File: src/rtl/cpu_pkg.sv
// ----------------------------------------------------------------------------
// cpu_pkg
// Shared constants and types for the CPU memory path: MMU geometry, decoder
// opcodes, address/segment types and the write-port state encodings.
// No ports (package).
// ----------------------------------------------------------------------------
package cpu_pkg;

    // MMU / memory geometry
    localparam int unsigned PAGE_SIZE = 151;    // bytes per page/segment
    localparam int unsigned RAM_SIZE  = 65534;  // highest valid physical byte address
    localparam int unsigned MAX_WALK  = 455;    // chain steps before giving up
    localparam int unsigned STEP_W    = $clog2(MAX_WALK + 1);

    // Decoder opcodes
    localparam logic [3:0] OPCODE_NOP     = 4'h0;
    localparam logic [3:0] OPCODE_LOADI   = 4'h1;
    localparam logic [3:0] OPCODE_RAM2REG = 4'h2;
    localparam logic [3:0] OPCODE_REG2RAM = 4'h3;

    typedef logic [11:0] seg_t;    // physical segment / chain table index
    typedef logic [15:0] laddr_t;  // logical byte address
    typedef logic [15:0] paddr_t;  // physical byte address
    typedef logic [7:0]  off_t;    // byte offset within a page

    // Write-port sequencer states
    typedef enum logic [2:0] {
        WP_IDLE  = 3'd0,
        WP_XLATE = 3'd1,
        WP_WALK  = 3'd2,
        WP_WRITE = 3'd3,
        WP_DONE  = 3'd4,
        WP_FAULT = 3'd5
    } wp_state_t;

    // MMU chain walker states
    typedef enum logic [1:0] {
        WK_IDLE = 2'd0,
        WK_HEAD = 2'd1,
        WK_CMP  = 2'd2
    } wk_state_t;

    // Physical address in 24 bits so an out-of-range segment cannot wrap
    // back into valid RAM before the range check.
    function automatic logic [23:0] phys_of(input seg_t seg, input off_t off);
        return 24'(seg) * 24'(PAGE_SIZE) + 24'(off);
    endfunction

endpackage

File: src/rtl/mmu_walker.sv
// ----------------------------------------------------------------------------
// mmu_walker
// Translates a logical page to a physical segment by following the MMU page
// chain, starting at the process's segment for logical page 0.
//   clk, rst       clock, asynchronous active-high reset
//   start          one-cycle request (walker must be idle)
//   lpage          logical page to find
//   start_segment  segment of logical page 0 (head of the chain)
//   tbl_addr       chain table index presented to the table
//   tbl_next       chain entry at tbl_addr, valid one cycle later
//   tbl_lpage      logical page at tbl_addr, valid one cycle later
//   seg            translated segment, valid while hit is high
//   hit            one-cycle pulse: translation found
//   miss           one-cycle pulse: chain end or step limit reached
// ----------------------------------------------------------------------------
module mmu_walker
    import cpu_pkg::*;
(
    input  logic        clk,
    input  logic        rst,
    input  logic        start,
    input  logic [11:0] lpage,
    input  logic [11:0] start_segment,
    output logic [11:0] tbl_addr,
    input  logic [11:0] tbl_next,
    input  logic [11:0] tbl_lpage,
    output logic [11:0] seg,
    output logic        hit,
    output logic        miss
);

    wk_state_t          r_state;
    logic               r_phase;     // 0: table read in flight, 1: data valid
    seg_t               r_lpage;
    seg_t               r_cur_seg;
    seg_t               r_tbl_addr;
    logic [STEP_W-1:0]  r_steps;

    logic w_zero_page;
    logic w_eval;
    logic w_match;
    logic w_chain_end;
    logic w_limit;

    // Page 0 never touches the table: it is the start segment by definition.
    assign w_zero_page = (lpage == '0);
    assign w_eval      = (r_state == WK_CMP) && r_phase;
    assign w_match     = (tbl_lpage == r_lpage);
    // A segment pointing at itself terminates the chain.
    assign w_chain_end = (tbl_next == r_cur_seg);
    assign w_limit     = (r_steps == STEP_W'(MAX_WALK));

    assign hit  = ((r_state == WK_IDLE) && start && w_zero_page) || (w_eval && w_match);
    assign miss = w_eval && !w_match && (w_chain_end || w_limit);
    assign seg  = ((r_state == WK_IDLE) && w_zero_page) ? start_segment : r_cur_seg;

    assign tbl_addr = r_tbl_addr;

    // NOTE: state registers use non-blocking assignments so every register
    // samples pre-edge values regardless of statement order.
    always_ff @(posedge clk or posedge rst) begin
        if (rst) begin
            r_state    <= WK_IDLE;
            r_phase    <= 1'b0;
            r_lpage    <= '0;
            r_cur_seg  <= '0;
            r_tbl_addr <= '0;
            r_steps    <= '0;
        end else begin
            case (r_state)
                WK_IDLE: begin
                    if (start && !w_zero_page) begin
                        r_state    <= WK_HEAD;
                        r_phase    <= 1'b0;
                        r_lpage    <= lpage;
                        r_tbl_addr <= start_segment;
                        r_steps    <= '0;
                    end
                end
                WK_HEAD: begin
                    // Skip the head entry itself: it holds page 0.
                    r_phase <= ~r_phase;
                    if (r_phase) begin
                        r_cur_seg  <= tbl_next;
                        r_tbl_addr <= tbl_next;
                        r_state    <= WK_CMP;
                    end
                end
                WK_CMP: begin
                    r_phase <= ~r_phase;
                    if (r_phase) begin
                        if (hit || miss) begin
                            r_state <= WK_IDLE;
                        end else begin
                            r_cur_seg  <= tbl_next;
                            r_tbl_addr <= tbl_next;
                            r_steps    <= r_steps + STEP_W'(1);
                        end
                    end
                end
                default: r_state <= WK_IDLE;
            endcase
        end
    end

endmodule

File: src/rtl/ram_write_port.sv
// ----------------------------------------------------------------------------
// ram_write_port
// Store path for REG2RAM: splits a 16-bit write into two big-endian byte
// writes (high byte at addr, low byte at addr+1), translates each byte
// address through the MMU chain and drives BRAM port A.
//   clk, rst        clock, asynchronous active-high reset
//   req_valid/ready request handshake (ready only when idle)
//   req_addr        logical address of the high byte
//   req_data        [15:8] -> req_addr, [7:0] -> req_addr+1
//   start_segment   segment of logical page 0, sampled at accept
//   tbl_addr/next/lpage  MMU chain table port (1-cycle read latency)
//   ram_en/we/addr/din   BRAM port A
//   done            one-cycle pulse: both bytes written
//   fault           one-cycle pulse: translation failed, request aborted
// ----------------------------------------------------------------------------
module ram_write_port
    import cpu_pkg::*;
(
    input  logic        clk,
    input  logic        rst,
    input  logic        req_valid,
    output logic        req_ready,
    input  logic [15:0] req_addr,
    input  logic [15:0] req_data,
    input  logic [11:0] start_segment,
    output logic [11:0] tbl_addr,
    input  logic [11:0] tbl_next,
    input  logic [11:0] tbl_lpage,
    output logic        ram_en,
    output logic        ram_we,
    output logic [15:0] ram_addr,
    output logic [7:0]  ram_din,
    output logic        done,
    output logic        fault
);

    wp_state_t r_state;
    logic      r_byte_lo;     // 0: high byte in flight, 1: low byte
    laddr_t    r_cur_addr;
    laddr_t    r_req_addr;
    logic [15:0] r_req_data;
    seg_t      r_start_seg;
    seg_t      r_seg;

    wp_state_t   w_state_nx;
    logic        w_start;
    seg_t        w_lpage;
    off_t        w_off;
    logic [11:0] w_seg;
    logic        w_hit;
    logic        w_miss;
    logic [23:0] w_phys;
    logic        w_phys_bad;
    logic        w_wr;

    assign w_lpage = seg_t'(r_cur_addr / laddr_t'(PAGE_SIZE));
    assign w_off   = off_t'(r_cur_addr % laddr_t'(PAGE_SIZE));
    assign w_start = (r_state == WP_XLATE);

    mmu_walker u_walker (
        .clk           (clk),
        .rst           (rst),
        .start         (w_start),
        .lpage         (w_lpage),
        .start_segment (r_start_seg),
        .tbl_addr      (tbl_addr),
        .tbl_next      (tbl_next),
        .tbl_lpage     (tbl_lpage),
        .seg           (w_seg),
        .hit           (w_hit),
        .miss          (w_miss)
    );

    assign w_phys     = phys_of(r_seg, w_off);
    assign w_phys_bad = (w_phys > 24'(RAM_SIZE));
    // Port A strobes are decoded from the state register so a reset removes
    // them without waiting for a clock edge.
    assign w_wr       = (r_state == WP_WRITE) && !w_phys_bad;

    assign req_ready = (r_state == WP_IDLE);
    assign ram_en    = w_wr;
    assign ram_we    = w_wr;
    assign ram_addr  = w_wr ? paddr_t'(w_phys) : '0;
    assign ram_din   = !w_wr    ? 8'h00 :
                       r_byte_lo ? r_req_data[7:0] : r_req_data[15:8];
    assign done      = (r_state == WP_DONE);
    assign fault     = (r_state == WP_FAULT);

    // NOTE: next-state is defaulted to the current state before the case so
    // no path through this block can infer a latch.
    always_comb begin
        w_state_nx = r_state;
        case (r_state)
            WP_IDLE:  if (req_valid) w_state_nx = WP_XLATE;
            WP_XLATE: w_state_nx = w_hit ? WP_WRITE : WP_WALK;
            WP_WALK: begin
                if (w_hit)       w_state_nx = WP_WRITE;
                else if (w_miss) w_state_nx = WP_FAULT;
            end
            WP_WRITE: begin
                if (w_phys_bad)     w_state_nx = WP_FAULT;
                else if (r_byte_lo) w_state_nx = WP_DONE;
                else                w_state_nx = WP_XLATE;
            end
            WP_DONE:  w_state_nx = WP_IDLE;
            WP_FAULT: w_state_nx = WP_IDLE;
            default:  w_state_nx = WP_IDLE;
        endcase
    end

    always_ff @(posedge clk or posedge rst) begin
        if (rst) begin
            r_state     <= WP_IDLE;
            r_byte_lo   <= 1'b0;
            r_cur_addr  <= '0;
            r_req_addr  <= '0;
            r_req_data  <= '0;
            r_start_seg <= '0;
            r_seg       <= '0;
        end else begin
            r_state <= w_state_nx;
            if ((r_state == WP_IDLE) && req_valid) begin
                r_req_addr  <= req_addr;
                r_req_data  <= req_data;
                r_start_seg <= start_segment;
                r_cur_addr  <= req_addr;
                r_byte_lo   <= 1'b0;
            end
            if (((r_state == WP_XLATE) || (r_state == WP_WALK)) && w_hit) begin
                r_seg <= w_seg;
            end
            // After the high byte lands, retarget at addr+1 (wraps at 16 bits).
            if (w_wr && !r_byte_lo) begin
                r_byte_lo  <= 1'b1;
                r_cur_addr <= r_req_addr + 16'd1;
            end
        end
    end

endmodule

File: config.mk
export PLATFORM = asap7
export DESIGN_NAME = ram_write_port
export DESIGN_NICKNAME = d
export VERILOG_FILES = /design/src/rtl/cpu_pkg.sv /design/src/rtl/mmu_walker.sv /design/src/rtl/ram_write_port.sv
export SDC_FILE = /design/constraint.sdc
export NUM_CORES = 1
export LEC_CHECK = 0
export BUFFER_PORTS_ARGS = -buffer_cell BUFx4_ASAP7_75t_R
export CAP_MARGIN = 40
export CORE_MARGIN = 1
export CORE_UTILIZATION = 30
export CORNER = BC
export CTS_BUF_LIST = BUFx8_ASAP7_75t_R
export DETAILED_ROUTE_END_ITERATION = 10
export GPL_TIMING_DRIVEN = 0
export PLACE_DENSITY = 0.51
export SLEW_MARGIN = 10
export SYNTH_ARGS = -nofsm -noshare
export SYNTH_HDL_FRONTEND = slang
export SYNTH_HIERARCHICAL = 1
export SYNTH_MINIMUM_KEEP_SIZE = 0
export SYNTH_SLANG_ARGS = --single-unit
export TNS_END_PERCENT = 10
File: constraint.sdc
# times in ps, capacitances in fF
create_clock -name clk -period 2390 [get_ports clk]
set_clock_uncertainty 20 [all_clocks]
set_input_delay 119.5 -clock clk [delete_from_list [all_inputs] [get_ports clk]]
set_output_delay 119.5 -clock clk [all_outputs]
set_load 10 [all_outputs]
# Word-level counts from Yosys, hierarchy flattened
# Cells that the tools add are included.
dict set report totals {
  register_bits 124
  in_bits 71
  output_inout_bits 41
  word_cells 106
}
dict set report op_classes {
  add_sub_neg 3
  n_mul 1
  div 2
  order_cmp 1
  eq_ne 17
  mux 32
  bitwise_logic 1
  n_reduce_logical 36
}
# op n
set op_table {}
lappend op_table {{two-way mux 12 bit} 5}
lappend op_table {{two-way mux 16 bit} 3}
lappend op_table {{case mux 12 bit (3 select lines)} 1}
lappend op_table {{two-way mux 9 bit} 3}
lappend op_table {{equality test 12 bit} 2}
lappend op_table {{case mux 12 bit (2 select lines)} 1}
lappend op_table {{adder 20 x 8 -> 21 bit} 1}
lappend op_table {{greater-than comparator 21 x 16 -> 1 bit, second input constant} 1}
lappend op_table {{multiplier 12 x 8 -> 20 bit, second input constant} 1}
lappend op_table {{case mux 9 bit (2 select lines)} 1}
lappend op_table {{adder 16 x 1 -> 16 bit, second input constant} 1}
lappend op_table {{divider 16 x 8 -> 16 bit, second input constant} 1}
lappend op_table {{modulo 16 x 8 -> 16 bit, second input constant} 1}
lappend op_table {{two-way mux 8 bit} 2}
lappend op_table {{two-way mux 3 bit} 5}
lappend op_table {{logical AND 1 bit} 12}
lappend op_table {{logical NOT 12 bit} 1}
lappend op_table {{case mux 3 bit (4 select lines)} 1}
lappend op_table {{AND reduction 4 bit} 3}
lappend op_table {{adder 9 x 1 -> 9 bit, second input constant} 1}
lappend op_table {{equality test 9 bit, second input constant} 1}
lappend op_table {{two-way mux 2 bit} 4}
lappend op_table {{!= test 2 bit, second input constant} 4}
lappend op_table {{nonzero test 2 bit} 4}
lappend op_table {{19 further kinds} 33}

# Longest topological paths before layout
# Gate-level depths: netlist of the first run.
dict set report logic_depth {
  word_depth 8
  depth_mapped 62
  depth_no_buf 54
}

# Hierarchy
# The synthesis of the first run kept the hierarchy.
# mod instances cells_each area_per_inst_um2
set by_module_without_submodules {}
lappend by_module_without_submodules {ram_write_port 1 1014 131.307}
lappend by_module_without_submodules {mmu_walker 1 316 45.140}

# Worst setup path after synthesis of the first run
# Ideal clock, no wire load.
dict set report synth_timing {
  kind {reg2out}
  start {register r_cur_addr[14]}
  end {output port ram_din[0]}
  arrival_time_ps 1383.8
  required_ps 2250.5
  slack_ps 866.7
  stages_incl_launch_ff 59
  path_cell_list {DFFASRHQNx1 -> BUFx6f -> OA211x2 -> OR2x2 -> OR4x1 -> AO31x2 -> OR3x1 -> AND2x4 -> AOI211x1 -> AND3x1 -> BUFx6f -> OA211x2 -> NOR2x1 -> OR4x1 -> XNOR2x1 -> OA21x2 -> BUFx6f -> AOI221x1 -> [23 not listed] -> MAJx2 -> MAJx2 -> MAJx2 -> MAJx2 -> MAJx2 -> MAJx2 -> MAJx2 -> MAJx2 -> OA21x2 -> MAJx2 -> AO21x1 -> AOI21x1 -> OA21x2 -> OA21x2 -> NAND2x1 -> INVx2 -> BUFx6f -> OA211x2}
}
dict set report synth_between {
  elab_chain_cells 6
}
# element line_no
set synth_rtl {}
lappend synth_rtl {{start: declaration} ram_write_port.sv:39} ;# laddr_t r_cur_addr;
lappend synth_rtl {{start signal: assignment} ram_write_port.sv:126} ;# r_cur_addr <= req_addr;
lappend synth_rtl {{start signal: assignment} ram_write_port.sv:135} ;# r_cur_addr <= r_req_addr + 16'd1;
lappend synth_rtl {{modulo 16 x 8 -> 16 bit} ram_write_port.sv:57} ;# assign w_off = off_t'(r_cur_addr % laddr_t'(PAGE_SIZE));
lappend synth_rtl {{adder 20 x 8 -> 21 bit} cpu_pkg.sv:46} ;# return 24'(seg) * 24'(PAGE_SIZE) + 24'(off);
lappend synth_rtl {{greater-than comparator 21 x 16 -> 1 bit} ram_write_port.sv:75} ;# assign w_phys_bad = (w_phys > 24'(RAM_SIZE));
lappend synth_rtl {{logical NOT 1 bit} ram_write_port.sv:78} ;# assign w_wr = (r_state == WP_WRITE) && !w_phys_bad;
lappend synth_rtl {{logical AND 1 bit} ram_write_port.sv:78}
lappend synth_rtl {{net ram_en} ram_write_port.sv:29} ;# output logic ram_en,
lappend synth_rtl {{two-way mux 8 bit} ram_write_port.sv:84} ;# assign ram_din = !w_wr ? 8'h00 :
lappend synth_rtl {{end: declaration} ram_write_port.sv:32} ;# output logic [7:0] ram_din,
# The timed path passes the listed nets, and every way through them passes these cells.

# Final worst setup path of the first run
dict set report layout_timing {
  start {register r_cur_addr[8]}
  end {output port ram_din[6]}
}
dict set report layout_between {
  elab_chain_cells 6
}
# element line_no
set layout_rtl {}
lappend layout_rtl {{modulo 16 x 8 -> 16 bit} ram_write_port.sv:57}
lappend layout_rtl {{adder 20 x 8 -> 21 bit} cpu_pkg.sv:46}
lappend layout_rtl {{greater-than comparator 21 x 16 -> 1 bit} ram_write_port.sv:75}
lappend layout_rtl {{logical NOT 1 bit} ram_write_port.sv:78}
lappend layout_rtl {{logical AND 1 bit} ram_write_port.sv:78}
lappend layout_rtl {{two-way mux 8 bit} ram_write_port.sv:84}
# No other way between the ends.

==> impl_metrics.py, run 1 <==
metrics = {
    "synthesis": {
        "syn_area_per_cell_um2": 0.133,
        "syn_area_um2": 176,
        "syn_inst": 1330,
        "ys.flop_type": "DFFASRHQNx1",
        "ys_async_sr_fraction": 1.00,
        "synth_warnings": 33,
        "ys_ff_latch": 124,
        "yosysSeqAreaShare": 0.266,
        "synth.distinct_cells": 56,
    },
    "clocking": {
        "cts_buffer_depth": 2,
        "clk_pin_slew_ps": 12,
        "post-cts-setup-buffer-count": 0,
        "holdBufCountCts": 0,
        "cts_made_buffers": 17,
        "ctsResizeCount": 0,
        "clkSinkCount": 124,
        "root_buffer": "BUFx8",
        "clk_latency_ps": 50,
        "htreeDepth": 4,
        "cts_tree": "done",
    },
    "timing": {
        "setup_viol": 0,
        "period_share": 0.709,
        "finalWorstPathRequiredPeriod_ps": 1694,
        "grt_setup_unrepaired": "no",
        "tightestPinTransition_ps": 96.6,
        "hold_violations": 0,
        "fmax_ghz": 0.590,
        "slew_violations": 0,
        "slew_headroom": 0.698,
        "fin_tns_setup_ps": 0,
    },
    "global_route": {
        "overflow": 0,
        "track_usage": 0.0721,
        "grt_pass1_vias": 12000,
        "grt_first_pass_wirelength_um": 6420,
        "grt_max_degree": 37,
    },
    "place": {
        "place.gp.congestion": 0.547,
        "dp_hpwl_um": 3320,
        "detailed_place.area_um2": 200,
        "numPortBuffers": 111,
    },
    "setup_path": {
        "crit_path_frequent_cell": "MAJx2",
        "arrival_ps": 1555,
        "worstRegToRegCells": 58,
        "critPathRequiredTime_ps": 2251,
        "critPathKind": "reg -> out",
        "cp-end-kind": "output pin",
        "cp-start-kind": "flop",
        "slowest_stage": "FAx1",
        "max_stage_delay_ps": 56,
        "cp_max_fo": 11,
    },
    "layout": {
        "n_antenna_cell": 0,
        "n_fill_cell": 2836,
        "syn_to_final_growth_pct": 15.5,
        "fin_nets": 1695,
        "drive_gt1_frac": 0.410,
        "final_cell_area_um2": 204,
    },
    "route": {
        "vias": 12900,
        "drt_iter0_markers": 258,
        "drtAntennaViolNets": 0,
        "drc": 0,
        "routed_wl_um": 4090,
        "vias_per_cell": 7.26,
        "wl_per_cell_um": 2.30,
        "drtPass1Iterations": 4,
    },
    "die": {
        "die_area_um2": 689,
        "die_w_um": 26.3,
        "rows": 89,
        "start_util": 0.304,
        "ios": 112,
        "die_h_um": 26.3,
        "core_area_um2": 581,
    },
    "status": {
        "status": "finished, final reports clean",
    },
    "flow_run": {
        "cap_viol_max_count": 0,
    },
    "hold_path": {
        "hold_class": "reg -> reg",
        "whs_path_depth": 1,
    },
}
==> registers in the layout, indices dropped and copies added (netlist names) <==
| name | flops |
|---|---|
| u_walker/r_cur_seg | 12 |
| r_byte_lo | 1 |
| u_walker/r_lpage | 12 |
| r_req_addr | 16 |
| u_walker/r_phase | 1 |
| u_walker/r_steps | 9 |
| r_state | 3 |
| r_seg | 12 |
| u_walker/tbl_addr | 12 |
| r_start_seg | 12 |
| u_walker/r_state | 2 |
| r_cur_addr | 16 |
| r_req_data | 16 |
==> worst max-delay path, delay by kind of cell (launching register included) <==
family | cells | cell delay (ps)
simple gates | 15 | 388
fa+ha+maj | 15 | 372
buf+inv | 10 | 160
xor+xnor | 2 | 55
compound gates | 18 | 463
flops | 1 | 44
==> cells in the mapped netlist (all sizes together), types with 8 or more instances <==
| master | instances | area, um^2 |
|---|---|---|
| OAI21 | 28 | 3.27 |
| NOR2 | 57 | 5.04 |
| OR3 | 47 | 4.13 |
| XNOR2 | 72 | 11.6 |
| INV | 120 | 5.35 |
| AO221 | 15 | 2.19 |
| XOR2 | 52 | 8.34 |
| AO32 | 15 | 1.79 |
| AND2 | 47 | 4.17 |
| NAND2 | 144 | 12.6 |
| OR2 | 40 | 3.50 |
| OA211 | 35 | 4.08 |
| FA | 34 | 6.94 |
| OR4 | 22 | 2.25 |
| AO22 | 8 | 1.06 |
| NOR3 | 8 | 1.28 |
| AND3 | 39 | 3.41 |
| AND4 | 36 | 3.69 |
| AOI21 | 32 | 3.73 |
| AO21 | 61 | 5.38 |
| AOI211 | 10 | 1.75 |
| BUF | 67 | 6.08 |
| OA21 | 128 | 13.1 |
| AO31 | 13 | 3.03 |
| MAJ | 23 | 3.02 |
| DFFASRHQN | 124 | 47.0 |
==> cells by family (layout without fill, tap and decap cells) <==
| group | Yosys count | after routing | synth area share |
|---|---|---|---|
| xor+xnor | 124 | 124 | 0.113 |
| fa+ha+maj | 57 | 57 | 0.0564 |
| compound gates | 384 | 384 | 0.263 |
| other cells | 3 | 130 | 0.000744 |
| flops | 124 | 124 | 0.266 |
| buf+inv | 187 | 333 | 0.0648 |
| simple gates | 451 | 451 | 0.236 |
==> worst paths after layout <==
kind	start	slack (ps)	end
max in group asynchronous	rst	2188	r_req_addr[0]
hold / removal	u_walker/tbl_addr[8]	19	u_walker/tbl_addr[8]
min in group asynchronous	rst	67	u_walker/r_lpage[8]
hold reg to reg	u_walker/tbl_addr[8]	19	u_walker/tbl_addr[8]
setup reg to reg	r_cur_addr[8]	871	r_cur_addr[7]
setup / recovery	r_cur_addr[8]	696	ram_din[6]
==> final cells by class <==
class,count,area (um^2),share of cell area
Buffer,67,6.08,0.0298
Clock buffer,19,3.32,0.0163
Clock inverter,13,0.904,0.00444
Inverter,120,5.38,0.0264
Multi-Input combinational cell,1016,118,0.579
Sequential cell,124,47.0,0.231
Tap cell,178,5.19,0.0255
Tie cell,130,5.69,0.0279
Timing Repair Buffer,114,12.3,0.0603
==> layout by cell type, fill, tap and decap left out, types with 28 or more instances in the layout <==
cell type	count
OR2x2	40
INVx1	116
AOI21x1	32
TIEHIx1	124
NAND2x1	144
OR3x1	46
AND4x1	35
AND3x1	39
XNOR2x2	70
FAx1	34
BUFx2	45
DFFASRHQNx1	124
NOR2x1	56
AND2x2	46
AO21x1	58
BUFx4	111
OA211x2	35
OA21x2	128
XOR2x2	52
OAI21x1	28
==> layer usage <==
metal	wire length, um	vias up	track usage	share of wire
M7	0	-	0	0
M6	0	0	0	0
M5	126	2	0.0215	0.031
M4	179	104	0.0139	0.044
M3	2090	466	0.149	0.51
M2	1700	7414	0.165	0.42
M1	-	4950	-	-
==> metrics by stage <==
| step | setup WS (ps) | cells | util | hold slack, ps |
|---|---|---|---|---|
| after floorplan | 867 | 1457 | - | 18.1 |
| after global placement | 745 | 1746 | 0.341 | 19.6 |
| after detailed placement | 746 | 1749 | 0.343 | 19.5 |
| after CTS | 685 | 1781 | 0.350 | 19.8 |
| after global routing | 631 | 1781 | 0.350 | 20.0 |
| final | 696 | 1781 | 0.350 | 19.4 |
Power of run 1 is left out: the tool's default activity adds up to more than one toggle a clock period on the data nets, which glitch-free logic cannot reach.
==> run 2: changes to the inputs <==
Settings changed: PLACE_DENSITY 0.51 to 0.52.
Clock period 2390 ps to 1425 ps, I/O delays scaled along.
==> run 2 against run 1 <==
The flow now finishes with violations (setup timing). Die area unchanged. First-iteration DRC count up 23%. Hold slack lost 3.6 ps. Global-route usage up 0.12 points. Utilization up 1.6 points. Cell area increased by 4.6%. Register-to-register slack worse by 820 ps. Routed wire length grew 2.7%. Setup slack got worse by 760 ps. Critical path type unchanged.
==> impl_metrics.py, run 2 (synthesis gave the netlist of run 1 again) <==
metrics = {
    "timing": {
        "grt_setup_unrepaired": "yes",
        "finalWorstPathRequiredPeriod_ps": 1493,
        "setup_viol": 26,
        "fmax_ghz": 0.670,
        "period_share": 1.05,
        "tightestPinTransition_ps": 169,
        "hold_violations": 0,
        "slew_violations": 0,
        "slew_headroom": 0.473,
        "finalWorstSetupSlack_ps": -68.1,
    },
    "clocking": {
        "cts_tree": "done",
        "htreeDepth": 4,
        "clk_latency_ps": 50,
        "cts_buffer_depth": 2,
        "clk_pin_slew_ps": 12,
        "root_buffer": "BUFx8",
        "cts_made_buffers": 17,
        "clkSinkCount": 124,
    },
    "hold_path": {
        "hold_class": "in -> async",
    },
    "setup_path": {
        "slowest_stage": "DFFASRHQNx1",
        "cpLargestDelayFamily": "compound AO/OA/AOI/OAI gates",
        "path_buf_inv": 10,
        "critPathRequiredTime_ps": 1334,
        "worstRegToRegCells": 58,
        "r2r-end": "r_cur_addr[7]",
        "max_stage_delay_ps": 46,
        "cp-start-kind": "flop",
        "cp-end-kind": "output pin",
        "arrival_ps": 1402,
        "crit_path_frequent_cell": "MAJx2",
        "timing.rr.start": "r_cur_addr[8]",
        "critPathKind": "reg -> out",
        "rrSetupSlack_ps": 48,
        "cp_max_fo": 7,
    },
    "route": {
        "vias": 13500,
        "drtAntennaViolNets": 0,
        "drc": 0,
        "routed_wl_um": 4200,
        "drtPass1Iterations": 4,
        "wl_per_cell_um": 2.25,
        "vias_per_cell": 7.21,
        "drt_iter0_markers": 317,
    },
    "die": {
        "rows": 89,
        "core_area_um2": 581,
        "ios": 112,
        "die_area_um2": 689,
        "die_h_um": 26.3,
        "start_util": 0.304,
        "die_w_um": 26.3,
    },
    "layout": {
        "syn_to_final_growth_pct": 20.8,
        "reg.largest.list": "r_cur_addr (16), r_req_addr (16), r_req_data (16)",
        "final_cell_area_um2": 213,
        "n_antenna_cell": 0,
        "fin_nets": 1783,
        "final_common_cell": "NAND2x1",
        "drive_gt1_frac": 0.451,
        "final_cell_mix": "NAND2x1, OA21x2, DFFASRHQNx1, TIEHIx1, INVx1",
    },
    "flow_run": {
        "cap_viol_max_count": 0,
    },
    "global_route": {
        "grt_pass1_vias": 12400,
        "track_usage": 0.0733,
        "grt_first_pass_wirelength_um": 6550,
        "grt_max_degree": 49,
        "overflow": 0,
    },
    "place": {
        "dp_hpwl_um": 3300,
        "detailed_place.area_um2": 199,
        "numPortBuffers": 111,
        "dp_slack_ps": -164,
        "place.gp.congestion": 0.557,
    },
    "status": {
        "violations": "setup timing",
        "status": "complete, but fails checks",
    },
}
-- run 2: worst max-delay path by stage --
stage / startpoint / endpoint / slack (ps) / cells after the start
2_1_floorplan: r_cur_addr[13] / ram_din[0] / -42 / 59
4_1_cts: r_cur_addr[14] / ram_din[6] / -74 / 62
6_report: r_cur_addr[8] / ram_din[1] / -68 / 60
5_1_grt: r_cur_addr[12] / ram_din[6] / -110 / 59
3_5_place_dp: r_cur_addr[11] / ram_din[6] / -164 / 59
3_3_place_gp: r_cur_addr[11] / ram_din[6] / -165 / 59
-- run 2: what timing repair did --
item,in CTS,in global routing
hold buffers,0,0
setup buffers,75,15
pin swaps,67,39
resized for setup,43,9
setup endpoints to repair,45,36
cloned,2,0
-- run 2: area by class of cell --
| cell class | count | area [um^2] |
|---|---|---|
| Fill cell | 2891 | 368 |
| Multi-Input combinational cell | 1016 | 119 |
| Sequential cell | 124 | 47.0 |
| Timing Repair Buffer | 205 | 21.1 |
| Buffer | 64 | 5.88 |
| Tie cell | 130 | 5.69 |
| Inverter | 120 | 5.39 |
| Tap cell | 178 | 5.19 |
| Clock buffer | 19 | 3.32 |
| Clock inverter | 13 | 1.09 |
-- run 2: metrics by stage --
step / util / hold slack (ps) / std cells / TNS (ps)
after global routing: 0.367 / 12.9 / 1869 / -2729
after global placement: 0.342 / 19.6 / 1746 / -5515
after CTS: 0.365 / 12.5 / 1856 / -1809
final: 0.367 / 15.9 / 1869 / -1640
after floorplan: - / 18.1 / 1457 / -950
after detailed placement: 0.343 / 19.6 / 1748 / -5462
-- run 2: routing by layer --
layer	track usage	up-vias	wire length, um
M4	0.0114	93	185
M7	0	-	0
M6	0	0	0
M1	-	5125	-
M2	0.169	7763	1720
M5	0.0186	0	107
M3	0.156	496	2190
Power of run 2 is left out for the same reason.
==> run 3: changes to the inputs <==
Settings changed: SYNTH_HIERARCHICAL 1 to not set, SYNTH_MINIMUM_KEEP_SIZE 0 to not set.
==> run 3 against run 2 <==
The run still ends with setup timing unresolved. Non-clock buffer count grew 55. Critical path depth grew 2. Cell area grew 4.6%. Die area increased by 0.56%. Global-route usage grew 0.33 points. Register-to-register slack lost 39 ps. Setup slack got worse by 19 ps. Routed wire length is 5.6% higher. Sequential share of layout area shrank 1.5 points. Flip-flop and latch count fell by 3. Critical endpoint is now ram_addr[8].
==> impl_metrics.py, run 3 <==
metrics = {
    "synthesis": {
        "yosysSeqAreaShare": 0.258,
        "synthSimpleGateAreaFrac": 0.226,
        "syn_area_um2": 178,
        "syn_inst": 1338,
        "synth_compound_area_frac": 0.284,
        "yosysMostFrequentCell": "OA21x2",
        "synth.distinct_cells": 49,
        "synthAdderAreaFrac": 0.0568,
        "ys_top_cells_by_count": "OA21x2, DFFASRHQNx1, NAND2x1",
        "syn_area_per_cell_um2": 0.133,
        "ys_ff_latch": 121,
        "synth_warnings": 1,
        "ys_async_sr_fraction": 1.00,
        "synth_comb_area_leader": "compound AO/OA/AOI/OAI gates",
        "synth_top_area_share": 0.258,
        "synth-xor-area-share": 0.115,
        "synthTopCellsByArea": "DFFASRHQNx1, XNOR2x2, OA21x2",
        "synth.largest_area_cell": "DFFASRHQNx1",
        "ys.flop_type": "DFFASRHQNx1",
    },
    "status": {
        "status": "complete, but fails checks",
        "violations": "setup timing",
    },
    "flow_run": {
        "cap_viol_max_count": 0,
    },
    "die": {
        "die_area_um2": 693,
        "die_w_um": 26.3,
        "rows": 89,
        "start_util": 0.305,
        "core_area_um2": 583,
        "die_h_um": 26.3,
        "ios": 112,
    },
    "route": {
        "routed_wl_um": 4440,
        "vias": 14000,
        "drc": 0,
        "vias_per_cell": 7.26,
        "drtPass1Iterations": 4,
        "m4_wirelength_um": 293,
        "wl_per_cell_um": 2.31,
        "drt_iter0_markers": 248,
        "m2_length_um": 1800,
        "m3_length_um": 2270,
        "drtAntennaViolNets": 0,
    },
    "place": {
        "place.gp.congestion": 0.574,
        "numPortBuffers": 110,
        "dp_hpwl_um": 3410,
        "detailed_place.area_um2": 201,
    },
    "clocking": {
        "clk_pin_slew_ps": 13,
        "cts_buffer_depth": 2,
        "cts_tree": "done",
        "holdBufCountCts": 0,
        "clkSinkCount": 121,
        "cts_made_buffers": 17,
        "clk_latency_ps": 52,
        "htreeDepth": 4,
        "root_buffer": "BUFx8",
    },
    "timing": {
        "period_share": 1.06,
        "hold_violations": 0,
        "setup_viol": 26,
        "grt_setup_unrepaired": "yes",
        "finalWorstPathRequiredPeriod_ps": 1512,
        "tightestPinTransition_ps": 124,
        "slew_headroom": 0.612,
        "slew_violations": 0,
        "finalWorstSetupSlack_ps": -87.4,
        "fmax_ghz": 0.661,
    },
    "setup_path": {
        "max_stage_delay_ps": 49,
        "cp_max_fo": 7,
        "critPathRequiredTime_ps": 1334,
        "cpLargestDelayFamily": "simple AND/OR/NAND/NOR gates",
        "cp-start-kind": "flop",
        "slowest_stage": "DFFASRHQNx1",
        "critPathKind": "reg -> out",
        "crit_path_frequent_cell": "MAJx2",
        "cp-end-kind": "output pin",
        "arrival_ps": 1421,
        "path_buf_inv": 12,
    },
    "layout": {
        "n_antenna_cell": 0,
        "fin_nets": 1838,
        "syn_to_final_growth_pct": 25.7,
        "drive_gt1_frac": 0.479,
        "final_cell_area_um2": 223,
        "final_cell_mix": "OA21x2, BUFx3, DFFASRHQNx1, TIEHIx1",
        "final_common_cell": "OA21x2",
        "reg.largest.list": "r_cur_addr (16), r_req_addr (16), r_req_data (16)",
    },
    "global_route": {
        "overflow": 0,
        "grt_first_pass_wirelength_um": 6880,
        "grt_max_degree": 47,
        "grt_pass1_vias": 12800,
        "track_usage": 0.0766,
    },
    "hold_path": {
        "hold_class": "reg -> reg",
    },
}
-- run 3: cell count changes after synthesis, moves of 7 or more --
cell     before  now
AND2x2       46   59
AND3x1       39   60
AND4x1       35   13
AO21x1       58   75
AO221x1      15   34
BUFx2        45   58
INVx1       117  106
NAND2x1     144  108
OR2x2        40   33
OR4x1        22   32
XNOR2x2      70   94
XOR2x2       52   30
-- run 3: final cells by class --
cell class / count / area (um^2)
Sequential cell: 121 / 45.9
Clock inverter: 15 / 1.44
Fill cell: 2893 / 360
Buffer: 65 / 5.76
Clock buffer: 17 / 2.97
Tie cell: 121 / 5.29
Inverter: 106 / 4.71
Timing Repair Buffer: 259 / 28.0
Tap cell: 178 / 5.19
Multi-Input combinational cell: 1042 / 124
-- run 3: cells by family (layout without fill, tap and decap cells) --
family	Yosys count	after routing
buf+inv	178	462
simple gates	435	437
flops	121	121
xor+xnor	127	127
compound gates	418	420
other cells	1	121
fa+ha+maj	58	58
-- run 3: metal layers --
metal	up-vias	part of all wire	GRT usage
M1	5326	-	-
M5	0	0.017	0.0139
M7	-	0	0
M6	0	0	0
M4	74	0.066	0.0189
M3	582	0.51	0.159
M2	7994	0.41	0.179
-- run 3: worst paths after layout --
path | from | endpoint | slack, ps | depth (start not counted)
max | r_cur_addr[8] | ram_addr[8] | -87 | 62
min | u_walker.tbl_addr[5] | u_walker.tbl_addr[5] | 19 | 1
max reg2reg | r_cur_addr[12] | r_cur_addr[7] | 9 | 62
min reg2reg | u_walker.tbl_addr[5] | u_walker.tbl_addr[5] | 19 | 1
max in group asynchronous | rst | u_walker.r_lpage[2] | 1285 | 3
min in group asynchronous | rst | r_req_data[8] | 20 | 2
-- run 3: what timing repair did --
action / in CTS / in global routing
setup buffers: 98 / 46
gates resized for setup: 88 / 18
gates cloned: 6 / 1
pin swaps: 82 / 74
endpoints found under the setup margin: 45 / 44
-- run 3: through the flow --
step,util,setup slack (ps),std cells,setup TNS [ps],hold slack (ps)
2_1_floorplan,-,-74.4,1458,-1575,16.9
3_3_place_gp,0.344,-198,1746,-6578,18.0
3_5_place_dp,0.345,-200,1748,-6695,18.3
4_1_cts,0.374,-95.1,1880,-2368,16.8
5_1_grt,0.383,-125,1924,-3410,16.3
6_report,0.383,-87.4,1924,-2187,18.5
Power of run 3 is left out for the same reason.
